This design was run with modified .lib files in place of the original ASAP7 PDK's. Gate delays, capacitances and power were changed (see the excerpt below), so these are not the results of the original ASAP7. The PDK's .lef, .gds and wire RC files are unchanged.

**src/rtl/rx_cp_remove.sv**
```systemverilog
// OFDM receive front stage: strips the cyclic prefix from each symbol of an I/Q burst
// and hands the useful samples to the FFT through a 2-entry registered buffer.
module rx_cp_remove #(
   parameter int N_FFT = 256,
   parameter int N_CP  = 64,
   parameter int DW    = 32
) (
   input  logic          CLK_I,
   input  logic          RST_I,
   input  logic [DW-1:0] DAT_I,
   input  logic          WE_I,
   input  logic          STB_I,
   input  logic          CYC_I,
   output logic          ACK_O,
   output logic [DW-1:0] DAT_O,
   output logic          CYC_O,
   output logic          STB_O,
   output logic          WE_O,
   input  logic          ACK_I,
   output logic          ERR_O
);

   localparam int            N_SYM    = N_FFT + N_CP;
   localparam int            CW       = $clog2(N_SYM);
   localparam logic [CW-1:0] CP_LIM   = CW'(N_CP);
   localparam logic [CW-1:0] CNT_LAST = CW'(N_SYM - 1);

   typedef enum logic [1:0] {
      IDLE,
      ACTIVE,
      DRAIN
   } state_t;

   state_t        state_q, state_d;
   logic [CW-1:0] cnt_q, cnt_d;
   logic [1:0]    buf_cnt_q, buf_cnt_d;
   logic [DW-1:0] buf0_q, buf0_d;
   logic [DW-1:0] buf1_q, buf1_d;
   logic          err_q, err_d;

   logic in_req;
   logic in_cp;
   logic accept;
   logic push;
   logic pop;

   // Accept looks only at registered occupancy, so a full buffer refuses input
   // even in a cycle where it pops; reset forces the handshake low immediately.
   always_comb begin
      in_req = CYC_I & STB_I & WE_I;
      in_cp  = (cnt_q < CP_LIM);
      accept = in_req & ~RST_I & (state_q != DRAIN) & (in_cp | (buf_cnt_q < 2'd2));
      push   = accept & ~in_cp;
      pop    = (buf_cnt_q != 2'd0) & ACK_I;
   end

   always_comb begin
      cnt_d = cnt_q;
      err_d = 1'b0;
      if (!CYC_I) begin
         cnt_d = '0;
         err_d = (cnt_q != '0);
      end else if (accept) begin
         cnt_d = (cnt_q == CNT_LAST) ? '0 : cnt_q + 1'b1;
      end
   end

   // buf0 is always the head; a push with a simultaneous pop only happens at
   // occupancy 1, where the new sample simply replaces the head.
   always_comb begin
      buf0_d    = buf0_q;
      buf1_d    = buf1_q;
      buf_cnt_d = buf_cnt_q;
      if (push && pop) begin
         buf0_d = DAT_I;
      end else if (pop) begin
         buf0_d    = buf1_q;
         buf_cnt_d = buf_cnt_q - 2'd1;
      end else if (push) begin
         if (buf_cnt_q == 2'd0) begin
            buf0_d = DAT_I;
         end else begin
            buf1_d = DAT_I;
         end
         buf_cnt_d = buf_cnt_q + 2'd1;
      end
   end

   always_comb begin
      state_d = state_q;
      case (state_q)
         IDLE: begin
            if (push) begin
               state_d = ACTIVE;
            end
         end
         ACTIVE: begin
            if (!CYC_I) begin
               state_d = DRAIN;
            end
         end
         DRAIN: begin
            if (buf_cnt_d == 2'd0) begin
               state_d = IDLE;
            end
         end
         default: state_d = IDLE;
      endcase
   end

   always_ff @(posedge CLK_I or posedge RST_I) begin
      if (RST_I) begin
         state_q   <= IDLE;
         cnt_q     <= '0;
         buf_cnt_q <= 2'd0;
         buf0_q    <= '0;
         buf1_q    <= '0;
         err_q     <= 1'b0;
      end else begin
         state_q   <= state_d;
         cnt_q     <= cnt_d;
         buf_cnt_q <= buf_cnt_d;
         buf0_q    <= buf0_d;
         buf1_q    <= buf1_d;
         err_q     <= err_d;
      end
   end

   assign ACK_O = accept;
   assign STB_O = (buf_cnt_q != 2'd0);
   assign WE_O  = STB_O;
   assign DAT_O = STB_O ? buf0_q : '0;
   assign CYC_O = (state_q != IDLE);
   assign ERR_O = err_q;

endmodule

```
**config.mk**
```make
export PLATFORM = asap7
export DESIGN_NAME = rx_cp_remove
export DESIGN_NICKNAME = d
export VERILOG_FILES = /design/src/rtl/rx_cp_remove.sv
export SDC_FILE = /design/constraint.sdc
export NUM_CORES = 1
export LEC_CHECK = 0
export BUFFER_PORTS_ARGS = -buffer_cell BUFx2_ASAP7_75t_R
export CAP_MARGIN = 20
export CORE_ASPECT_RATIO = 1.75
export CORE_MARGIN = 2
export CORE_UTILIZATION = 52
export CORNER = WC
export CTS_CLUSTER_SIZE = 28
export DETAILED_ROUTE_END_ITERATION = 10
export PLACE_DENSITY_LB_ADDON = 0.12
export SLEW_MARGIN = 30
export SYNTH_ARGS = -nofsm -noshare
export SYNTH_HDL_FRONTEND = slang
export SYNTH_SLANG_ARGS = --single-unit
export WC_NLDM_LIB_FILES = /design/modified/asap7sc7p5t_AO_RVT_SS_nldm_211120.lib /design/modified/asap7sc7p5t_INVBUF_RVT_SS_nldm_220122.lib /design/modified/asap7sc7p5t_OA_RVT_SS_nldm_211120.lib /design/modified/asap7sc7p5t_SIMPLE_RVT_SS_nldm_211120.lib /design/modified/asap7sc7p5t_SEQ_RVT_SS_nldm_220123.lib
```
**constraint.sdc**
```tcl
# times in ps, capacitances in fF
create_clock -name CLK_I -period 560 [get_ports CLK_I]
set_input_delay 56 -clock CLK_I [delete_from_list [all_inputs] [get_ports CLK_I]]
set_output_delay 56 -clock CLK_I [all_outputs]
set_load 2 [all_outputs]
```
**asap7_excerpts/config.mk**
```make
# From asap7/config.mk (excerpt)
# The design's config.mk overrides what is set with ?=.
export DONT_USE_CELLS          = *x1p*_ASAP7* *xp*_ASAP7*
export DONT_USE_CELLS          += SDF* ICG*
export MIN_ROUTING_LAYER       ?= M2
export MIN_CLK_ROUTING_LAYER   ?= M4
export MAX_ROUTING_LAYER       ?= M7
```
**asap7_excerpts/tech.lef**
```lef
# From asap7/lef/asap7_tech_1x_201209.lef (excerpt)
LAYER M1
  TYPE ROUTING ;
  DIRECTION VERTICAL ;
  PITCH 0.036 ;
  WIDTH 0.018 ;
END M1
LAYER M2
  TYPE ROUTING ;
  DIRECTION HORIZONTAL ;
  WIDTH 0.018 ;
  PITCH 0.045 0.036 ;
END M2
LAYER M3
  TYPE ROUTING ;
  DIRECTION VERTICAL ;
  PITCH 0.036 ;
  WIDTH 0.018 ;
END M3
LAYER M4
  TYPE ROUTING ;
  DIRECTION HORIZONTAL ;
  PITCH 0.048 ;
  WIDTH 0.024 ;
END M4
LAYER M5
  TYPE ROUTING ;
  DIRECTION VERTICAL ;
  PITCH 0.048 ;
  WIDTH 0.024 ;
END M5
LAYER M6
  TYPE ROUTING ;
  DIRECTION HORIZONTAL ;
  PITCH 0.064 ;
  WIDTH 0.032 ;
END M6
LAYER M7
  TYPE ROUTING ;
  DIRECTION VERTICAL ;
  PITCH 0.064 ;
  WIDTH 0.032 ;
  TYPE ROUTING ;
  DIRECTION VERTICAL ;
END M7
# From asap7/lef/asap7sc7p5t_28_R_1x_220121a.lef (excerpt)
SITE asap7sc7p5t
  CLASS CORE ;
  SIZE 0.054 BY 0.270 ;
END asap7sc7p5t
```
**asap7_excerpts/setRC.tcl**
```tcl
# From asap7/setRC.tcl (excerpt)
# Resistance in kohm and capacitance in fF, per um of wire. Final timing uses extracted values instead.
set_layer_rc -layer M2 -resistance 4.62311E-02 -capacitance 1.84542E-01
set_layer_rc -layer M3 -resistance 3.63251E-02 -capacitance 1.53955E-01
set_layer_rc -layer M4 -resistance 2.03083E-02 -capacitance 1.89434E-01
set_layer_rc -layer M5 -resistance 1.93005E-02 -capacitance 1.71593E-01
set_layer_rc -layer M6 -resistance 1.18619E-02 -capacitance 1.76146E-01
set_layer_rc -layer M7 -resistance 1.25311E-02 -capacitance 1.47030E-01
set_wire_rc -signal -resistance 3.23151E-02 -capacitance 1.73323E-01
set_wire_rc -clock -resistance 5.13971E-02 -capacitance 1.44549E-01
```
**asap7_excerpts/modified/cells.lib**
```liberty
/* modified .lib (not the original values) */
/* Excerpt of the modified library that the flow read. Cells: for some kinds of gate, the type with
   the most total area after synthesis of the first run. Some cells of the worst setup path after
   synthesis of the first run are included. Some of that path's arcs have their delay table, with
   only the index points near the path's slews and loads. Further tables are examples, with their
   first few index points only. All files have the units and conditions of the first. Other cells,
   attributes and tables are omitted. */
/* /design/modified/asap7sc7p5t_AO_RVT_SS_nldm_211120.lib (modified) */
library (asap7sc7p5t_AO_RVT_SS_nldm_211120) {
  delay_model : table_lookup;
  capacitive_load_unit (1,ff);
  leakage_power_unit : "1pW";
  time_unit : "1ps";
  voltage_unit : "1V";
  nom_voltage : 0.63;
  lu_table_template (delay_template_7x7_x1) {
    variable_1 : input_net_transition;
    variable_2 : total_output_net_capacitance;
  }
  power_lut_template (power_template_7x7_x1) {
    variable_1 : input_transition_time;
    variable_2 : total_output_net_capacitance;
  }
  cell (AOI221x1_ASAP7_75t_R) {
    area : 0.20412;
    leakage_power () {
      value : 2060.89;
    }
    pin (Y) {
      direction : output;
      function : "(!A1 * !B1 * !C) + (!A1 * !B2 * !C) + (!A2 * !B1 * !C) + (!A2 * !B2 * !C)";
      timing () {
        related_pin : "A1";
        timing_sense : negative_unate;
        timing_type : combinational;
        cell_rise (delay_template_7x7_x1) {
          index_1 ("5, 10");
          index_2 ("0.72, 1.44, 2.88");
          values ( \
            "16.874, 22.4718, 33.5592", \
            "18.0242, 23.6492, 34.7713" \
          );
        }
      }
      internal_power () {
        related_pin : "C";
        when : "(!A1 * !A2 * !B1 * !B2)";
        rise_power (power_template_7x7_x1) {
          index_1 ("5, 10, 20");
          index_2 ("0.72, 1.44, 2.88");
          values ( \
            "0.202566, 0.20475, 0.20624", \
            "0.20108, 0.201846, 0.202961", \
            "0.196274, 0.199705, 0.19902" \
          );
        }
      }
    }
    pin (A1) {
      direction : input;
      capacitance : 0.837301;
    }
    pin (A2) {
      direction : input;
      capacitance : 0.791243;
    }
    pin (B1) {
      direction : input;
      capacitance : 0.838577;
    }
    pin (B2) {
      direction : input;
      capacitance : 0.797878;
    }
    pin (C) {
      direction : input;
      capacitance : 0.832953;
    }
  }
}
/* /design/modified/asap7sc7p5t_INVBUF_RVT_SS_nldm_220122.lib (modified) */
library (asap7sc7p5t_INVBUF_RVT_SS_nldm_211120) {
  lu_table_template (delay_template_7x7_x1) {
    variable_1 : input_net_transition;
    variable_2 : total_output_net_capacitance;
  }
  cell (BUFx2_ASAP7_75t_R) {
    area : 0.0729;
    leakage_power () {
      value : 2395.09;
    }
    pin (Y) {
      direction : output;
      function : "A";
      timing () {
        related_pin : "A";
        timing_sense : positive_unate;
        timing_type : combinational;
        cell_rise (delay_template_7x7_x1) {
          index_1 ("5, 10, 20");
          index_2 ("1.44, 2.88, 5.76");
          values ( \
            "15.6205, 19.0111, 25.1939", \
            "16.8347, 20.2404, 26.3596", \
            "19.1341, 22.5091, 28.6975" \
          );
        }
      }
    }
    pin (A) {
      direction : input;
      capacitance : 0.64832;
    }
  }
  cell (INVx1_ASAP7_75t_R) {
    area : 0.04374;
    leakage_power () {
      value : 1739.61;
    }
    pin (Y) {
      direction : output;
      function : "!A";
      timing () {
        related_pin : "A";
        timing_sense : negative_unate;
        timing_type : combinational;
        cell_rise (delay_template_7x7_x1) {
          index_1 ("5, 10, 20");
          index_2 ("23.04, 46.08");
          values ( \
            "123.696, 242.852", \
            "125.122, 244.294", \
            "128.074, 247.072" \
          );
        }
      }
    }
    pin (A) {
      direction : input;
      capacitance : 0.711882;
    }
  }
}
/* /design/modified/asap7sc7p5t_OA_RVT_SS_nldm_211120.lib (modified) */
library (asap7sc7p5t_OA_RVT_SS_nldm_211120) {
  lu_table_template (delay_template_7x7_x1) {
    variable_1 : input_net_transition;
    variable_2 : total_output_net_capacitance;
  }
  power_lut_template (power_template_7x7_x1) {
    variable_1 : input_transition_time;
    variable_2 : total_output_net_capacitance;
  }
  cell (OA21x2_ASAP7_75t_R) {
    area : 0.10206;
    leakage_power () {
      value : 2919.95;
    }
    pin (Y) {
      direction : output;
      function : "(A1 * B) + (A2 * B)";
      internal_power () {
        related_pin : "B";
        when : "(!A1 * A2)";
        rise_power (power_template_7x7_x1) {
          index_1 ("5, 10");
          index_2 ("1.44, 2.88");
          values ( \
            "0.151419, 0.158071", \
            "0.149301, 0.155718" \
          );
        }
      }
    }
    pin (A1) {
      direction : input;
      capacitance : 0.569436;
    }
    pin (A2) {
      direction : input;
      capacitance : 0.602646;
    }
    pin (B) {
      direction : input;
      capacitance : 0.590085;
    }
  }
  cell (OA31x2_ASAP7_75t_R) {
    area : 0.2187;
    pin (Y) {
      direction : output;
      function : "(A1 * B1) + (A2 * B1) + (A3 * B1)";
      timing () {
        related_pin : "A3";
        timing_sense : positive_unate;
        timing_type : combinational;
        cell_rise (delay_template_7x7_x1) {
          index_1 ("5, 10, 20");
          index_2 ("1.44, 2.88");
          values ( \
            "21.1627, 24.7221", \
            "21.9121, 25.4771", \
            "23.6029, 27.1583" \
          );
        }
      }
    }
    pin (A1) {
      direction : input;
      capacitance : 0.911477;
    }
    pin (A2) {
      direction : input;
      capacitance : 0.916204;
    }
    pin (A3) {
      direction : input;
      capacitance : 1.11454;
    }
    pin (B1) {
      direction : input;
      capacitance : 0.517435;
    }
  }
}
/* /design/modified/asap7sc7p5t_SIMPLE_RVT_SS_nldm_211120.lib (modified) */
library (asap7sc7p5t_SIMPLE_RVT_SS_nldm_211120) {
  lu_table_template (delay_template_7x7_x1) {
    variable_1 : input_net_transition;
    variable_2 : total_output_net_capacitance;
  }
  cell (AND2x2_ASAP7_75t_R) {
    area : 0.08748;
    leakage_power () {
      value : 3387.69;
    }
    pin (Y) {
      direction : output;
      function : "(A * B)";
    }
    pin (A) {
      direction : input;
      capacitance : 0.528045;
    }
    pin (B) {
      direction : input;
      capacitance : 0.578658;
    }
  }
  cell (AND4x1_ASAP7_75t_R) {
    area : 0.10206;
    pin (Y) {
      direction : output;
      function : "(A * B * C * D)";
      timing () {
        related_pin : "B";
        timing_sense : positive_unate;
        timing_type : combinational;
        cell_rise (delay_template_7x7_x1) {
          index_1 ("20, 40");
          index_2 ("2.88, 5.76");
          values ( \
            "40.3856, 53.1218", \
            "43.3875, 56.1096" \
          );
        }
      }
      timing () {
        related_pin : "D";
        timing_sense : positive_unate;
        timing_type : combinational;
        cell_rise (delay_template_7x7_x1) {
          index_1 ("20, 40, 80, 160, 320");
          index_2 ("0.72, 1.44, 2.88");
          values ( \
            "30.1783, 34.4152, 41.5548", \
            "32.3641, 36.5787, 43.6968", \
            "35.8728, 40.2316, 47.4809", \
            "41.3637, 45.8092, 53.2981", \
            "49.5379, 54.3685, 62.1423" \
          );
        }
      }
    }
    pin (A) {
      direction : input;
      capacitance : 0.652612;
    }
    pin (B) {
      direction : input;
      capacitance : 0.60291;
    }
    pin (C) {
      direction : input;
      capacitance : 0.598625;
    }
    pin (D) {
      direction : input;
      capacitance : 0.621248;
    }
  }
  cell (NAND2x1_ASAP7_75t_R) {
    area : 0.08748;
    leakage_power () {
      value : 2437.56;
    }
    pin (Y) {
      direction : output;
      function : "(!A) + (!B)";
      timing () {
        related_pin : "A";
        timing_sense : negative_unate;
        timing_type : combinational;
        cell_rise (delay_template_7x7_x1) {
          index_1 ("5, 10, 20");
          index_2 ("0.72, 1.44");
          values ( \
            "9.05772, 11.9298", \
            "10.0526, 12.9494", \
            "12.1933, 15.0725" \
          );
        }
      }
    }
    pin (A) {
      direction : input;
      capacitance : 1.3596;
    }
    pin (B) {
      direction : input;
      capacitance : 1.35893;
    }
  }
  cell (NOR2x1_ASAP7_75t_R) {
    area : 0.08748;
    leakage_power () {
      value : 2028.8;
    }
    pin (Y) {
      direction : output;
      function : "(!A * !B)";
      timing () {
        related_pin : "A";
        timing_sense : negative_unate;
        timing_type : combinational;
        cell_rise (delay_template_7x7_x1) {
          index_1 ("5, 10, 20");
          index_2 ("0.72, 1.44");
          values ( \
            "7.39069, 9.85524", \
            "8.2557, 10.7385", \
            "9.75317, 12.2546" \
          );
        }
      }
    }
    pin (A) {
      direction : input;
      capacitance : 1.10004;
    }
    pin (B) {
      direction : input;
      capacitance : 1.11812;
    }
  }
  cell (OR3x1_ASAP7_75t_R) {
    area : 0.08748;
    leakage_power () {
      value : 2571.72;
    }
    pin (Y) {
      direction : output;
      function : "(A) + (B) + (C)";
      timing () {
        related_pin : "A";
        timing_sense : positive_unate;
        timing_type : combinational;
        cell_rise (delay_template_7x7_x1) {
          index_1 ("5, 10");
          index_2 ("0.72, 1.44");
          values ( \
            "14.4381, 18.0958", \
            "15.747, 19.4227" \
          );
        }
      }
    }
    pin (A) {
      direction : input;
      capacitance : 0.648031;
    }
    pin (B) {
      direction : input;
      capacitance : 0.602866;
    }
    pin (C) {
      direction : input;
      capacitance : 0.60348;
    }
  }
  cell (TIEHIx1_ASAP7_75t_R) {
    area : 0.04374;
    leakage_power () {
      value : 2.7423;
    }
    pin (H) {
      direction : output;
      function : "1";
    }
  }
  cell (XOR2x2_ASAP7_75t_R) {
    area : 0.16038;
    leakage_power () {
      value : 6188.08;
    }
    pin (Y) {
      direction : output;
      function : "(A * !B) + (!A * B)";
      timing () {
        related_pin : "A";
        timing_sense : positive_unate;
        timing_type : combinational;
        when : "!B";
        cell_rise (delay_template_7x7_x1) {
          index_1 ("5, 10");
          index_2 ("1.44, 2.88, 5.76");
          values ( \
            "18.4661, 21.8792, 27.7601", \
            "19.2803, 22.6862, 28.5629" \
          );
        }
      }
    }
    pin (A) {
      direction : input;
      capacitance : 1.18616;
    }
    pin (B) {
      direction : input;
      capacitance : 1.26162;
    }
  }
}
/* /design/modified/asap7sc7p5t_SEQ_RVT_SS_nldm_220123.lib (modified) */
library (asap7sc7p5t_SEQ_RVT_SS_nldm_220123) {
  lu_table_template (delay_template_7x7) {
    variable_1 : input_net_transition;
    variable_2 : total_output_net_capacitance;
  }
  power_lut_template (passive_power_template_7x1) {
    variable_1 : input_transition_time;
  }
  cell (DFFASRHQNx1_ASAP7_75t_R) {
    area : 0.37908;
    leakage_power () {
      value : 8008.78;
    }
    pin (QN) {
      direction : output;
      function : "IQN";
      timing () {
        related_pin : "CLK";
        timing_sense : non_unate;
        timing_type : rising_edge;
        cell_rise (delay_template_7x7) {
          index_1 ("5, 10");
          index_2 ("0.72, 1.44");
          values ( \
            "62.5912, 69.3398", \
            "64.1201, 70.8808" \
          );
        }
      }
    }
    pin (CLK) {
      direction : input;
      capacitance : 0.433982;
      internal_power () {
        when : "(!D * !RESETN * !SETN * !QN)";
        rise_power (passive_power_template_7x1) {
          index_1 ("5, 10, 20");
          values ( \
            "0.305666, 0.303402, 0.299817" \
          );
        }
      }
    }
    pin (D) {
      direction : input;
      capacitance : 0.527811;
    }
    pin (RESETN) {
      direction : input;
      capacitance : 0.704025;
    }
    pin (SETN) {
      direction : input;
      capacitance : 1.02641;
    }
    ff (IQN,IQNN) {
      clear : "!SETN";
      clocked_on : "CLK";
      next_state : "!D";
      preset : "!RESETN";
    }
  }
}
```
The following results are with the modified .lib, not the original.
* Cells and area after synthesis of the first run, for the excerpt's cell types
** Cells by type
- DFFASRHQNx1 :: number 78, area of all instances 29.568 um^2
- AOI221x1 :: number 32, area of all instances 6.532 um^2
- OA21x2 :: number 35, area of all instances 3.572 um^2
- AND2x2 :: number 38, area of all instances 3.324 um^2
- INVx1 :: number 74, area of all instances 3.237 um^2
- NAND2x1 :: number 37, area of all instances 3.237 um^2
- BUFx2 :: number 11, area of all instances 0.802 um^2
- XOR2x2 :: number 5, area of all instances 0.802 um^2
- AND4x1 :: number 6, area of all instances 0.612 um^2
- NOR2x1 :: number 5, area of all instances 0.437 um^2
- OA31x2 :: number 2, area of all instances 0.437 um^2
- OR3x1 :: number 5, area of all instances 0.437 um^2
- TIEHIx1 :: number 1, area of all instances 0.044 um^2
- types not in the excerpt (19) :: number 74, area of all instances 8.398 um^2
- all cells :: number 403, area of all instances 61.440 um^2

* Cell delays on the worst setup path before layout of the first run
OpenSTA, ideal clock, no wires.
** Launch
- Path kind :: input to register
- Arrival at the input port :: 56.0 ps
** Arc by arc
- INVx1 :: timing arc A -> Y, edge in and out fall -> rise, slew at the input 0.0 ps, fanout 79, output load 55.54 fF, arc delay 290.3 ps, arrival at the output 346.3 ps
- AND4x1 :: timing arc D -> Y, edge in and out rise -> rise, slew at the input 637.2 ps, fanout 3, output load 2.17 fF, arc delay 75.6 ps, arrival at the output 421.9 ps
- AND4x1 :: timing arc B -> Y, edge in and out rise -> rise, slew at the input 35.7 ps, fanout 6, output load 4.77 fF, arc delay 51.1 ps, arrival at the output 473.0 ps
- AND4x1 :: timing arc D -> Y, edge in and out rise -> rise, slew at the input 50.6 ps, fanout 1, output load 1.11 fF, arc delay 35.6 ps, arrival at the output 508.6 ps
- OA31x2 :: timing arc A3 -> Y, edge in and out rise -> rise, slew at the input 19.2 ps, fanout 1, output load 0.53 fF, arc delay 21.2 ps, arrival at the output 529.8 ps
** At the end point
- Arrival time :: 529.8 ps
- Data required time :: 532.9 ps
- Setup slack :: 3.1 ps

The following results are with the modified .lib, not the original.
==> metrics.txt, run 1 <==
drt initial violations about 120; top-area cell type share of the netlist area about half; DP Cell Count between 600 and 700; Net Sw Frac a little under a third; Leak Pwr ~1100 nW; Post-CTS Resized 0; CTS Buf Count 9; Synth async-reset ratio 100%; Post-CTS Setup Repair Bufs 0; Clk network pwr share between 10 and 15%; VDD IR max ~0.0022 V; DIE HEIGHT 18.4 um; crit-path max cell delay ~120 ps; # DRC 0; syn avg cell area 0.152 um2; top cells by count, synth DFFASRHQNx1 (78), INVx1 (74), AND2x2 (38); Main synth FF type DFFASRHQNx1; Hold EP buf_cnt_q[1]; I/O pin cnt between 70 and 80; H-tree depth 3; fin crit share 71.5%; unrepaired setup endpoints after global routing false; Synth Warn # 1; power per cell area 8160 nW/um2; Setup crit start kind register; crit path kind register to primary output; most frequent cell after synthesis DFFASRHQNx1; GPL Wtd Cong about 0.54; Hold Path Depth 2; worst hold path startpoint ACK_I; final hold vios 0; first-pass GRT wire length 1890 um; Std-Cell Rows between 50 and 60; maximum clock path buffer count 2; achievable frequency roughly 2500 MHz; fin cells roughly 650; largest net degree at the start of global routing 65; CP endpoint kind primary output; leading area contributor after synthesis DFFASRHQNx1; worst-skew pair later-pin latency 59 ps; CTS tree built; DP HPWL 823 um; drt total wl 1150 um; register-to-register setup slack roughly 170 ps; kind of cell adding the most delay to the critical path flip-flops; port bufs 74; Yosys cell types 32; Setup-failing EPs final 0; MaxCap Viol Count 0; Data required, critical path 504 ps; Max Slew Vio Count 0; number of global-route vias before repair between 3000 and 4000; routed length per placed instance around 1.8 um; Post-Syn Instances ~400; Tmin final approximately 400 ps; Reg2Reg Depth 6; WP data arrival about 340 ps; switching power ~0.00018 W; overall routing resource usage 6.38%; Hold-fix buffers, CTS 0; CTS root buf BUFx4; DIE AREA about 220 um2; Int Pwr roughly 0.00041 W; Cell Area, Synth approximately 61 um2; status complete, no violations; relative slew slack roughly 34%; Crit Path Max Fanout 32; setup_tns 0 ps; core area between 100 and 150 um2; flop and latch count out of synthesis 78; Nets 583; total buffers and inverters traversed by the critical path 2; n_diodes 0; Starting Density 53.7%; Area Growth Syn to Fin 18.0%; Die W between 10 and 15 um; measured slew at the worst slew-check pin ~210 ps; Hold Crit Class input port to register; combinational share of power 44.5%; Crit-path slowest cell DFFASRHQNx1; Vias approximately 4000; total grt overflow 0; Flop pwr share between 40 and 50%; clock transition at the registers of the reported paths 23 ps; Levels on crit path 4; top cells by area, synth DFFASRHQNx1 (48%), AOI221x1 (11%), OA21x2 (5.8%); share of layout cells above drive strength 1 about two fifths; Reg2Reg Capture Point buf1_q[4]; Power Total between 0.0005 and 0.0006 W; Seq/Total Area, Yosys between 40% and 50%; Worst R2R Start buf_cnt_q[1]; Detail Route Antenna Nets 0; CTS sink count a little under 80; drt via density a little over 6; CP dominant cell by count BUFx2; DRT Pass-1 Iters 2; skew final 4.45 ps; CP cell instances NAND2x1, BUFx2, AND2x2, BUFx2
## power groups by stage
stage	logic (W)	registers (W)	clock network (W)
after CTS	0.000268	0.000245	0.0000840
after floorplan	0.000209	0.000246	0
after detailed placement	0.000268	0.000249	0
after global routing	0.000278	0.000246	0.0000888
final	0.000263	0.000245	0.0000833
after global placement	0.000261	0.000248	0
## cells by family (layout without fill, tap and decap cells)
kind of cell,after synthesis,in the layout,synth area share (%)
buffers and inverters,102,172,10.4
flip-flops,78,78,48.1
AND/OR/NAND/NOR,106,106,15.6
AO/OA/AOI/OAI,110,110,24.2
other,1,78,0.0712
XOR/XNOR,6,6,1.57
## state kept, by name (all words and copies together) (netlist names)
name and flops:
buf1_q 32, buf_cnt_q 2, state_q 2, cnt_q 9
ERR_O 1, buf0_q 32
## placed cells by master (no fill, tap or decap)
cell type     n
INVx1        73
NOR3x1        1
OR2x2         3
XOR2x2        5
BUFx2        77
AND3x2        1
OA31x2        2
AO21x1        6
DFFASRHQNx1  78
XNOR2x2       1
BUFx3         4
OA21x2       35
AND3x1        4
AOI21x1       1
TIEHIx1      78
BUFx8         1
OR3x1         5
OAI22x1       1
AO31x2        1
NAND2x1      37
OA211x2       1
INVx2         2
BUFx4         9
AOI221x1     32
BUFx10        1
OAI21x1       3
OR4x1         3
AND2x2       38
AND4x1        6
BUFx6f        1
AO21x2       28
INVx3         3
OR5x1         3
BUFx5         1
NOR2x1        5
## per-layer routing
metal  share of wire (%)  vias up  routed length (um)  track usage [%]
M1                     -     1532                   -                -
M2                    37     2222                 426             13.5
M3                    50      180                 577             12.9
M4                   6.8       52                  78             1.50
M5                   6.1        0                  70             3.34
M6                     0        0                   0                0
M7                     0        -                   0                0
## worst register-to-register path, stage by stage (launching register included)
cell and delay, ps:
DFFASRHQNx1 113, INVx1 38, OR4x1 45, OR3x1 35, BUFx5 47, NAND2x1 69
OA21x2 20
## worst max path at each step
| stage | from | end | slack (ps) |
|---|---|---|---|
| 2_1_floorplan | RST_I | cnt_q[8] | 3 |
| 6_report | buf_cnt_q[1] | DAT_O[30] | 159 |
| 3_5_place_dp | CYC_I | buf0_q[16] | 166 |
| 4_1_cts | buf_cnt_q[1] | DAT_O[30] | 154 |
| 3_3_place_gp | CYC_I | buf0_q[22] | 164 |
| 5_1_grt | buf_cnt_q[1] | DAT_O[30] | 141 |
## layout make-up
type,count,area (um2)
Inverter,75,3.32
Fill cell,643,42.0
Tie cell,78,3.41
Timing Repair Buffer,81,6.28
Clock inverter,3,0.204
Tap cell,104,3.03
Sequential cell,78,29.6
Clock buffer,13,1.24
Multi-Input combinational cell,222,25.4
## through the flow
| stage | instance area [um2] | hold slack, ps | util, % | setup slack [ps] |
|---|---|---|---|---|
| after floorplan | 64.8 | 45.1 | - | 3.05 |
| after CTS | 72.5 | 3.74 | 63.3 | 154 |
| after global placement | 70.5 | 70.2 | 61.6 | 164 |
| after detailed placement | 71.0 | 70.2 | 62.1 | 166 |
| final | 72.5 | 5.92 | 63.3 | 159 |
| after global routing | 72.5 | 1.40 | 63.3 | 141 |
Note: power is estimated with default switching activity, not from simulation.
==> inputs of run 2 (changes only) <==
==> constraint.sdc (replaced) <==
# times in ps, capacitances in fF
create_clock -name CLK_I -period 347 [get_ports CLK_I]
set_input_delay 34.7 -clock CLK_I [delete_from_list [all_inputs] [get_ports CLK_I]]
set_output_delay 34.7 -clock CLK_I [all_outputs]
set_load 2 [all_outputs]
The following results are with the modified .lib, not the original.
==> run 2 against run 1 <==
Net effect: core utilization grew 3.8 points; hold slack got worse by 0.16 ps; clock skew grew 0.54 ps; via count grew 5.7%; clock power up 58%; sequential cell count did not move.
==> metrics.txt, run 2 (synthesis gave the netlist of run 1 again) <==
status complete, no violations; Power Total 0.000972 W (+64%); overall routing resource usage 6.53% (+0.15 points); most common cell after layout, fill and taps aside BUFx2; maximum clock path buffer count 2 (unchanged); Tmin final ~340 ps; Setup WS post-layout 9.91 ps (-150 ps); Reg2Reg Depth 6 (unchanged); Detail Route Antenna Nets 0 (unchanged); CP endpoint kind primary output; power per cell area 12700 nW/um2 (+55%); Vias 4212 (+5.7%); DIE HEIGHT 18.4 um (unchanged); CTS sink count 78 (unchanged); Placed Area 72.7 um2 (+2.3%); total buffers and inverters traversed by the critical path 2 (unchanged); kind of cell adding the most delay to the critical path flip-flops; port bufs 74 (unchanged); Crit-path slowest cell DFFASRHQNx1; fin crit share approximately 97%; worst hold path startpoint DAT_I[11]; total grt overflow 0 (unchanged); drt total wl 1200 um (+4.1%); Starting Density 53.7% (unchanged); register-to-register setup slack 16 ps (-151 ps); dpl ws 34.1 ps (-132 ps); Worst R2R Start buf_cnt_q[0]; Levels on crit path 4 (unchanged); Worst setup endpoint DAT_O[31]; DIE AREA 225 um2 (unchanged); Crit Path Max Fanout 28 (-13%); share of layout cells above drive strength 1 44.3% (+5.4 points); relative slew slack 64.8% (+30 points); CP cell instances NAND2x1, BUFx4, AND2x2, BUFx2; Leak Pwr 1230 nW (+7.9%); Setup crit start kind register; I/O pin cnt 75 (unchanged); Top Registers buf0_q x32, buf1_q x32, cnt_q x9; largest net degree at the start of global routing 45 (-31%); Max Slew Vio Count 0 (unchanged); most frequent cells in the layout BUFx2 (122), DFFASRHQNx1 (78), TIEHIx1 (78); CTS tree built; drt via density 5.96 (-2.3%); Std-Cell Rows 52 (unchanged); DRT Pass-1 Iters 4 (+2); clock transition at the registers of the reported paths 25 ps (+2 ps); Die W 12.2 um (unchanged); DP HPWL 891 um (+8.3%); final hold vios 0 (unchanged); MaxCap Viol Count 0 (unchanged); Hold Crit Class input port to register; crit-path max cell delay 96 ps (-20 ps); number of global-route vias before repair 3995 (+3.5%); CTS Buf Count 9 (unchanged); Nets 636 (+9.1%); VDD IR max 0.00384 V (+72%); # DRC 0 (unchanged); WP data arrival 302 ps (-42 ps); Reg2Reg Capture Point buf1_q[6]; worst-skew pair later-pin latency 60 ps (about the same); Setup-failing EPs final 0 (unchanged); Worst Setup SP buf_cnt_q[0]; H-tree depth 3 (unchanged); unrepaired setup endpoints after global routing false; first-pass GRT wire length 1950 um (+3.3%); skew final 4.99 ps (+0.535 ps); final std cell area, no fill 76.8 um2 (+6.0%); core area 114 um2 (unchanged); setup_tns 0 ps (unchanged); n_diodes 0 (unchanged); drt initial violations 89 (-28%); crit path kind register to primary output; Area Growth Syn to Fin 25.0%; CTS root buf BUFx4; routed length per placed instance 1.69 um (-3.7%); GPL Wtd Cong 0.536 (-1.1%); measured slew at the worst slew-check pin 113 ps (-97.6 ps); Data required, critical path 312 ps (-192 ps); achievable frequency ~3000 MHz
-- run 2: power by group --
group,internal [W],leakage (nW),total [W],switching (W)
logic,0.000247,795,0.000448,0.000201
clock network,0.0000562,34.6,0.000132,0.0000762
registers,0.000371,405,0.000391,0.0000197
total,0.000674,1230,0.000972,0.000297
-- run 2: cell type report --
class,count,area [um2]
sequential,78,29.6
multi-input combinational,222,25.4
tie,78,3.41
timing repair buffer,134,10.6
fill,702,37.7
inverter,75,3.32
clock buffer,10,1.01
clock inverter,6,0.408
tap,104,3.03
-- run 2: repair_timing --
item / 4_1_cts / 5_1_grt
pin swaps: 0 / 1
hold buffers: 35 / 0
setup endpoints to repair: 27 / 24
hold endpoints to repair: 38 / 0
setup buffers: 0 / 2
gates resized for setup: 1 / 1
-- run 2: stage by stage --
| stage | util, % | hold slack [ps] | instances |
|---|---|---|---|
| after floorplan | - | 23.8 | 480 |
| after CTS | 67.0 | 4.13 | 705 |
| after global placement | 62.9 | 49.0 | 651 |
| after global routing | 67.1 | 2.10 | 707 |
| final | 67.1 | 5.76 | 707 |
| after detailed placement | 63.5 | 49.0 | 654 |
-- run 2: worst min-delay path by stage --
stage / endpoint / slack, ps / cells past startpoint
floorplan: buf_cnt_q[1] / 24 / 1
global placement: buf_cnt_q[1] / 49 / 2
detailed placement: buf_cnt_q[1] / 49 / 2
CTS: buf1_q[24] / 4 / 3
global route: buf1_q[30] / 2 / 3
finish: buf1_q[11] / 6 / 3
-- run 2: routing by layer --
layer	wire, um	GRT usage [%]	vias up
M1	-	-	1638
M2	415	13.1	2326
M3	640	14.0	196
M4	86	2.14	52
M5	55	2.56	0
M6	0	0	0
M7	0	0	-
-- run 2: tightest hold or removal path, stage by stage --
cell,delay [ps]
BUFx2,15
BUFx2,18
OA21x2,20
==> inputs of run 3 (changes only) <==
--- a/config.mk
+++ b/config.mk
@@ -5,11 +5,12 @@
 export SDC_FILE = /design/constraint.sdc
 export NUM_CORES = 1
 export LEC_CHECK = 0
+export ABC_AREA = 1
 export BUFFER_PORTS_ARGS = -buffer_cell BUFx2_ASAP7_75t_R
 export CAP_MARGIN = 20
 export CORE_ASPECT_RATIO = 1.75
 export CORE_MARGIN = 2
-export CORE_UTILIZATION = 52
+export CORE_UTILIZATION = 53
 export CORNER = WC
 export CTS_CLUSTER_SIZE = 28
 export DETAILED_ROUTE_END_ITERATION = 10
==> constraint.sdc (replaced) <==
# times in ps, capacitances in fF
create_clock -name CLK_I -period 347 [get_ports CLK_I]
set_input_delay 69.4 -clock CLK_I [delete_from_list [all_inputs] [get_ports CLK_I]]
set_output_delay 69.4 -clock CLK_I [all_outputs]
set_load 2 [all_outputs]
The following results are with the modified .lib, not the original.
==> run 3 against run 2 <==
Net effect: combinational power is 4.9% lower; global-route usage is 0.39 points higher; synthesized area is 15% higher; largest cell class is now multi-input combinational cells; power is 7.3% lower.
==> metrics.txt, run 3 <==
most common cell after layout, fill and taps aside INVx1; measured slew at the worst slew-check pin 141 ps (+28.7 ps); Detail Route Antenna Nets 0 (unchanged); crit path kind register to primary output; Data required, critical path 278 ps (-35 ps); n_diodes 0 (unchanged); GPL Wtd Cong 0.551 (+2.8%); unrepaired setup endpoints after global routing false; Reg2Reg Depth 10 (+4); Crit-path slowest cell DFFASRHQNx1; Setup crit start kind register; MaxCap Viol Count 0 (unchanged); flop and latch count out of synthesis 78 (unchanged); Yosys cell types 28 (-13%); Levels on crit path 4 (unchanged); status complete, no violations; setup_tns 0 ps (unchanged); VDD IR max 0.00389 V (+1.2%); CP endpoint kind primary output; leading area contributor after synthesis DFFASRHQNx1; Area Growth Syn to Fin 17.9%; CP cell instances AND2x4, BUFx4, NOR2x1, BUFx2; Flop pwr share 38.1% (-2.2 points); drt total wl 1370 um (+14%); register-to-register setup slack 27 ps (+11 ps); Vias 4870 (+16%); Worst setup endpoint DAT_O[23]; top-area cell type share of the netlist area 41.7% (-6.4 points); Post-Syn Instances 552 (+37%); fin crit share 96.1% (-1.0 points); routed length per placed instance 1.68 um (-0.85%); Starting Density 54.3% (+0.60 points); overall routing resource usage 6.92% (+0.39 points); CTS root buf BUFx4; achievable frequency 3000 MHz (+1.1%); final hold vios 0 (unchanged); Die W 12.7 um (+4.3%); H-tree depth 3 (unchanged); DP HPWL 996 um (+12%); maximum clock path buffer count 2 (unchanged); DIE AREA 246 um2 (+9.5%); Reg2Reg Capture Point buf1_q[14]; fillcell total 798 (+14%); Nets 738 (+16%); DP Cell Count 798 (+22%); Hold-fix buffers, CTS 0 (-100%); power per cell area 10800 nW/um2 (-15%); relative slew slack 55.9% (-9.0 points); core area 131 um2 (+14%); Main synth FF type DFFASRHQNx1; Worst R2R Start state_q[0]; switching power 0.000365 W (+23%); Tmin final 334 ps (-3.55 ps); largest net degree at the start of global routing 34 (-24%); CTS tree built; skew final 4.23 ps (-0.761 ps); drt via density 5.97 (+0.18%); CTS sink count 78 (unchanged); combinational share of power 47.3% (+1.2 points); most frequent cell after synthesis INVx1; worst-skew pair later-pin latency 59 ps (about the same); syn avg cell area 0.128 um2 (-16%); Seq/Total Area, Yosys 41.7% (-6.4 points); top cells by count, synth INVx1 (112), NOR2x1 (103), OAI21x1 (101); most frequent cells in the layout INVx1 (111), NOR2x1 (103), OAI21x1 (101); clock transition at the registers of the reported paths 22 ps (-3 ps); total grt overflow 0 (unchanged); Clk network pwr share 14.6% (+1.0 points); I/O pin cnt 75 (unchanged); Synth Warn # 1 (unchanged); Leak Pwr 1300 nW (+5.1%); fin cells 816 (+15%); Cell Area, Synth 70.9 um2 (+15%); Crit Path Max Fanout 21 (-25%); top cells by area, synth DFFASRHQNx1 (42%), OAI21x1 (17%), NOR2x1 (13%); number of global-route vias before repair 4753 (+19%); WP data arrival 264 ps (-38 ps); Setup-failing EPs final 0 (unchanged); Max Slew Vio Count 0 (unchanged); CTS Buf Count 9 (unchanged); share of layout cells above drive strength 1 19.9% (-24 points); # DRC 0 (unchanged); Top Registers buf0_q x32, buf1_q x32, cnt_q x9; kind of cell adding the most delay to the critical path flip-flops; port bufs 74 (unchanged); drt initial violations 82 (-7.9%); crit-path max cell delay 90 ps (-5 ps); first-pass GRT wire length 2250 um (+15%); Std-Cell Rows 56 (+7.7%); DRT Pass-1 Iters 3 (-1); total buffers and inverters traversed by the critical path 2 (unchanged); Net Sw Frac 40.5% (+10 points); DIE HEIGHT 19.3 um (+5.0%); Hold Crit Class input port to register; Synth async-reset ratio 100% (unchanged); Worst Setup SP buf_cnt_q[1]; Int Pwr 0.000535 W (-21%)
==> run 3: layout make-up <==
type	instances	area [um2]	share of cell area [%]
timing repair buffer	94	7.63	9.13
sequential	78	29.6	35.4
clock inverter	3	0.204	0.244
multi-input combinational	322	33.1	39.6
tap	112	3.27	3.91
inverter	117	5.25	6.28
clock buffer	12	1.18	1.41
tie	78	3.41	4.08
==> run 3: kinds of logic (layout without fill, tap and decap cells) <==
group / after synthesis / count (layout) / share of synthesized area, %
other cells: 1 / 78 / 0.0617
flops: 78 / 78 / 41.7
xor+xnor: 4 / 4 / 0.905
simple gates: 201 / 201 / 26.6
buf+inv: 151 / 226 / 11.7
compound gates: 117 / 117 / 19.1
==> run 3: worst min-delay path by stage <==
stage,depth (start not counted),from,to
3_5_place_dp,3,buf1_q[24],buf1_q[24]
6_report,2,CYC_I,state_q[1]
2_1_floorplan,3,buf1_q[0],buf1_q[0]
5_1_grt,2,CYC_I,state_q[1]
3_3_place_gp,3,buf1_q[21],buf1_q[21]
4_1_cts,2,CYC_I,state_q[1]
==> run 3: routing by layer <==
metal | up-vias | wire, um | track usage, %
M1 | 1921 | - | -
M2 | 2674 | 480 | 14.1
M3 | 226 | 731 | 15.2
M5 | 0 | 50 | 2.27
M7 | - | 0 | 0
M4 | 49 | 109 | 1.88
M6 | 0 | 0 | 0
==> run 3: power by group through the flow <==
stage	logic [W]	clock network [W]	registers, W
CTS	0.000432	0.000133	0.000344
global route	0.000450	0.000139	0.000347
detailed placement	0.000427	0	0.000350
finish	0.000426	0.000132	0.000344
global placement	0.000422	0	0.000350
floorplan	0.000341	0	0.000345
==> run 3: worst reg2reg max path, delay by kind of cell (launching register included) <==
kind | cells | stage delay [ps]
simple gates | 8 | 142
buf+inv | 2 | 69
flops | 1 | 84
==> run 3: per-stage QoR <==
stage	setup slack, ps	utilization [%]	cell area, um2	power (W)	hold slack [ps]
2_1_floorplan	27.1	-	74.3	0.000686	74.0
3_3_place_gp	36.3	62.3	81.3	0.000772	75.7
3_5_place_dp	32.1	62.7	81.9	0.000777	75.9
4_1_cts	3.88	63.8	83.4	0.000909	29.9
5_1_grt	1.99	64.0	83.6	0.000936	28.3
6_report	13.5	64.0	83.6	0.000901	31.5
==> run 3: what timing repair did <==
item,in CTS,in global routing
setup buffers,1,2
gates resized for setup,1,1
endpoints found under the setup margin,8,26
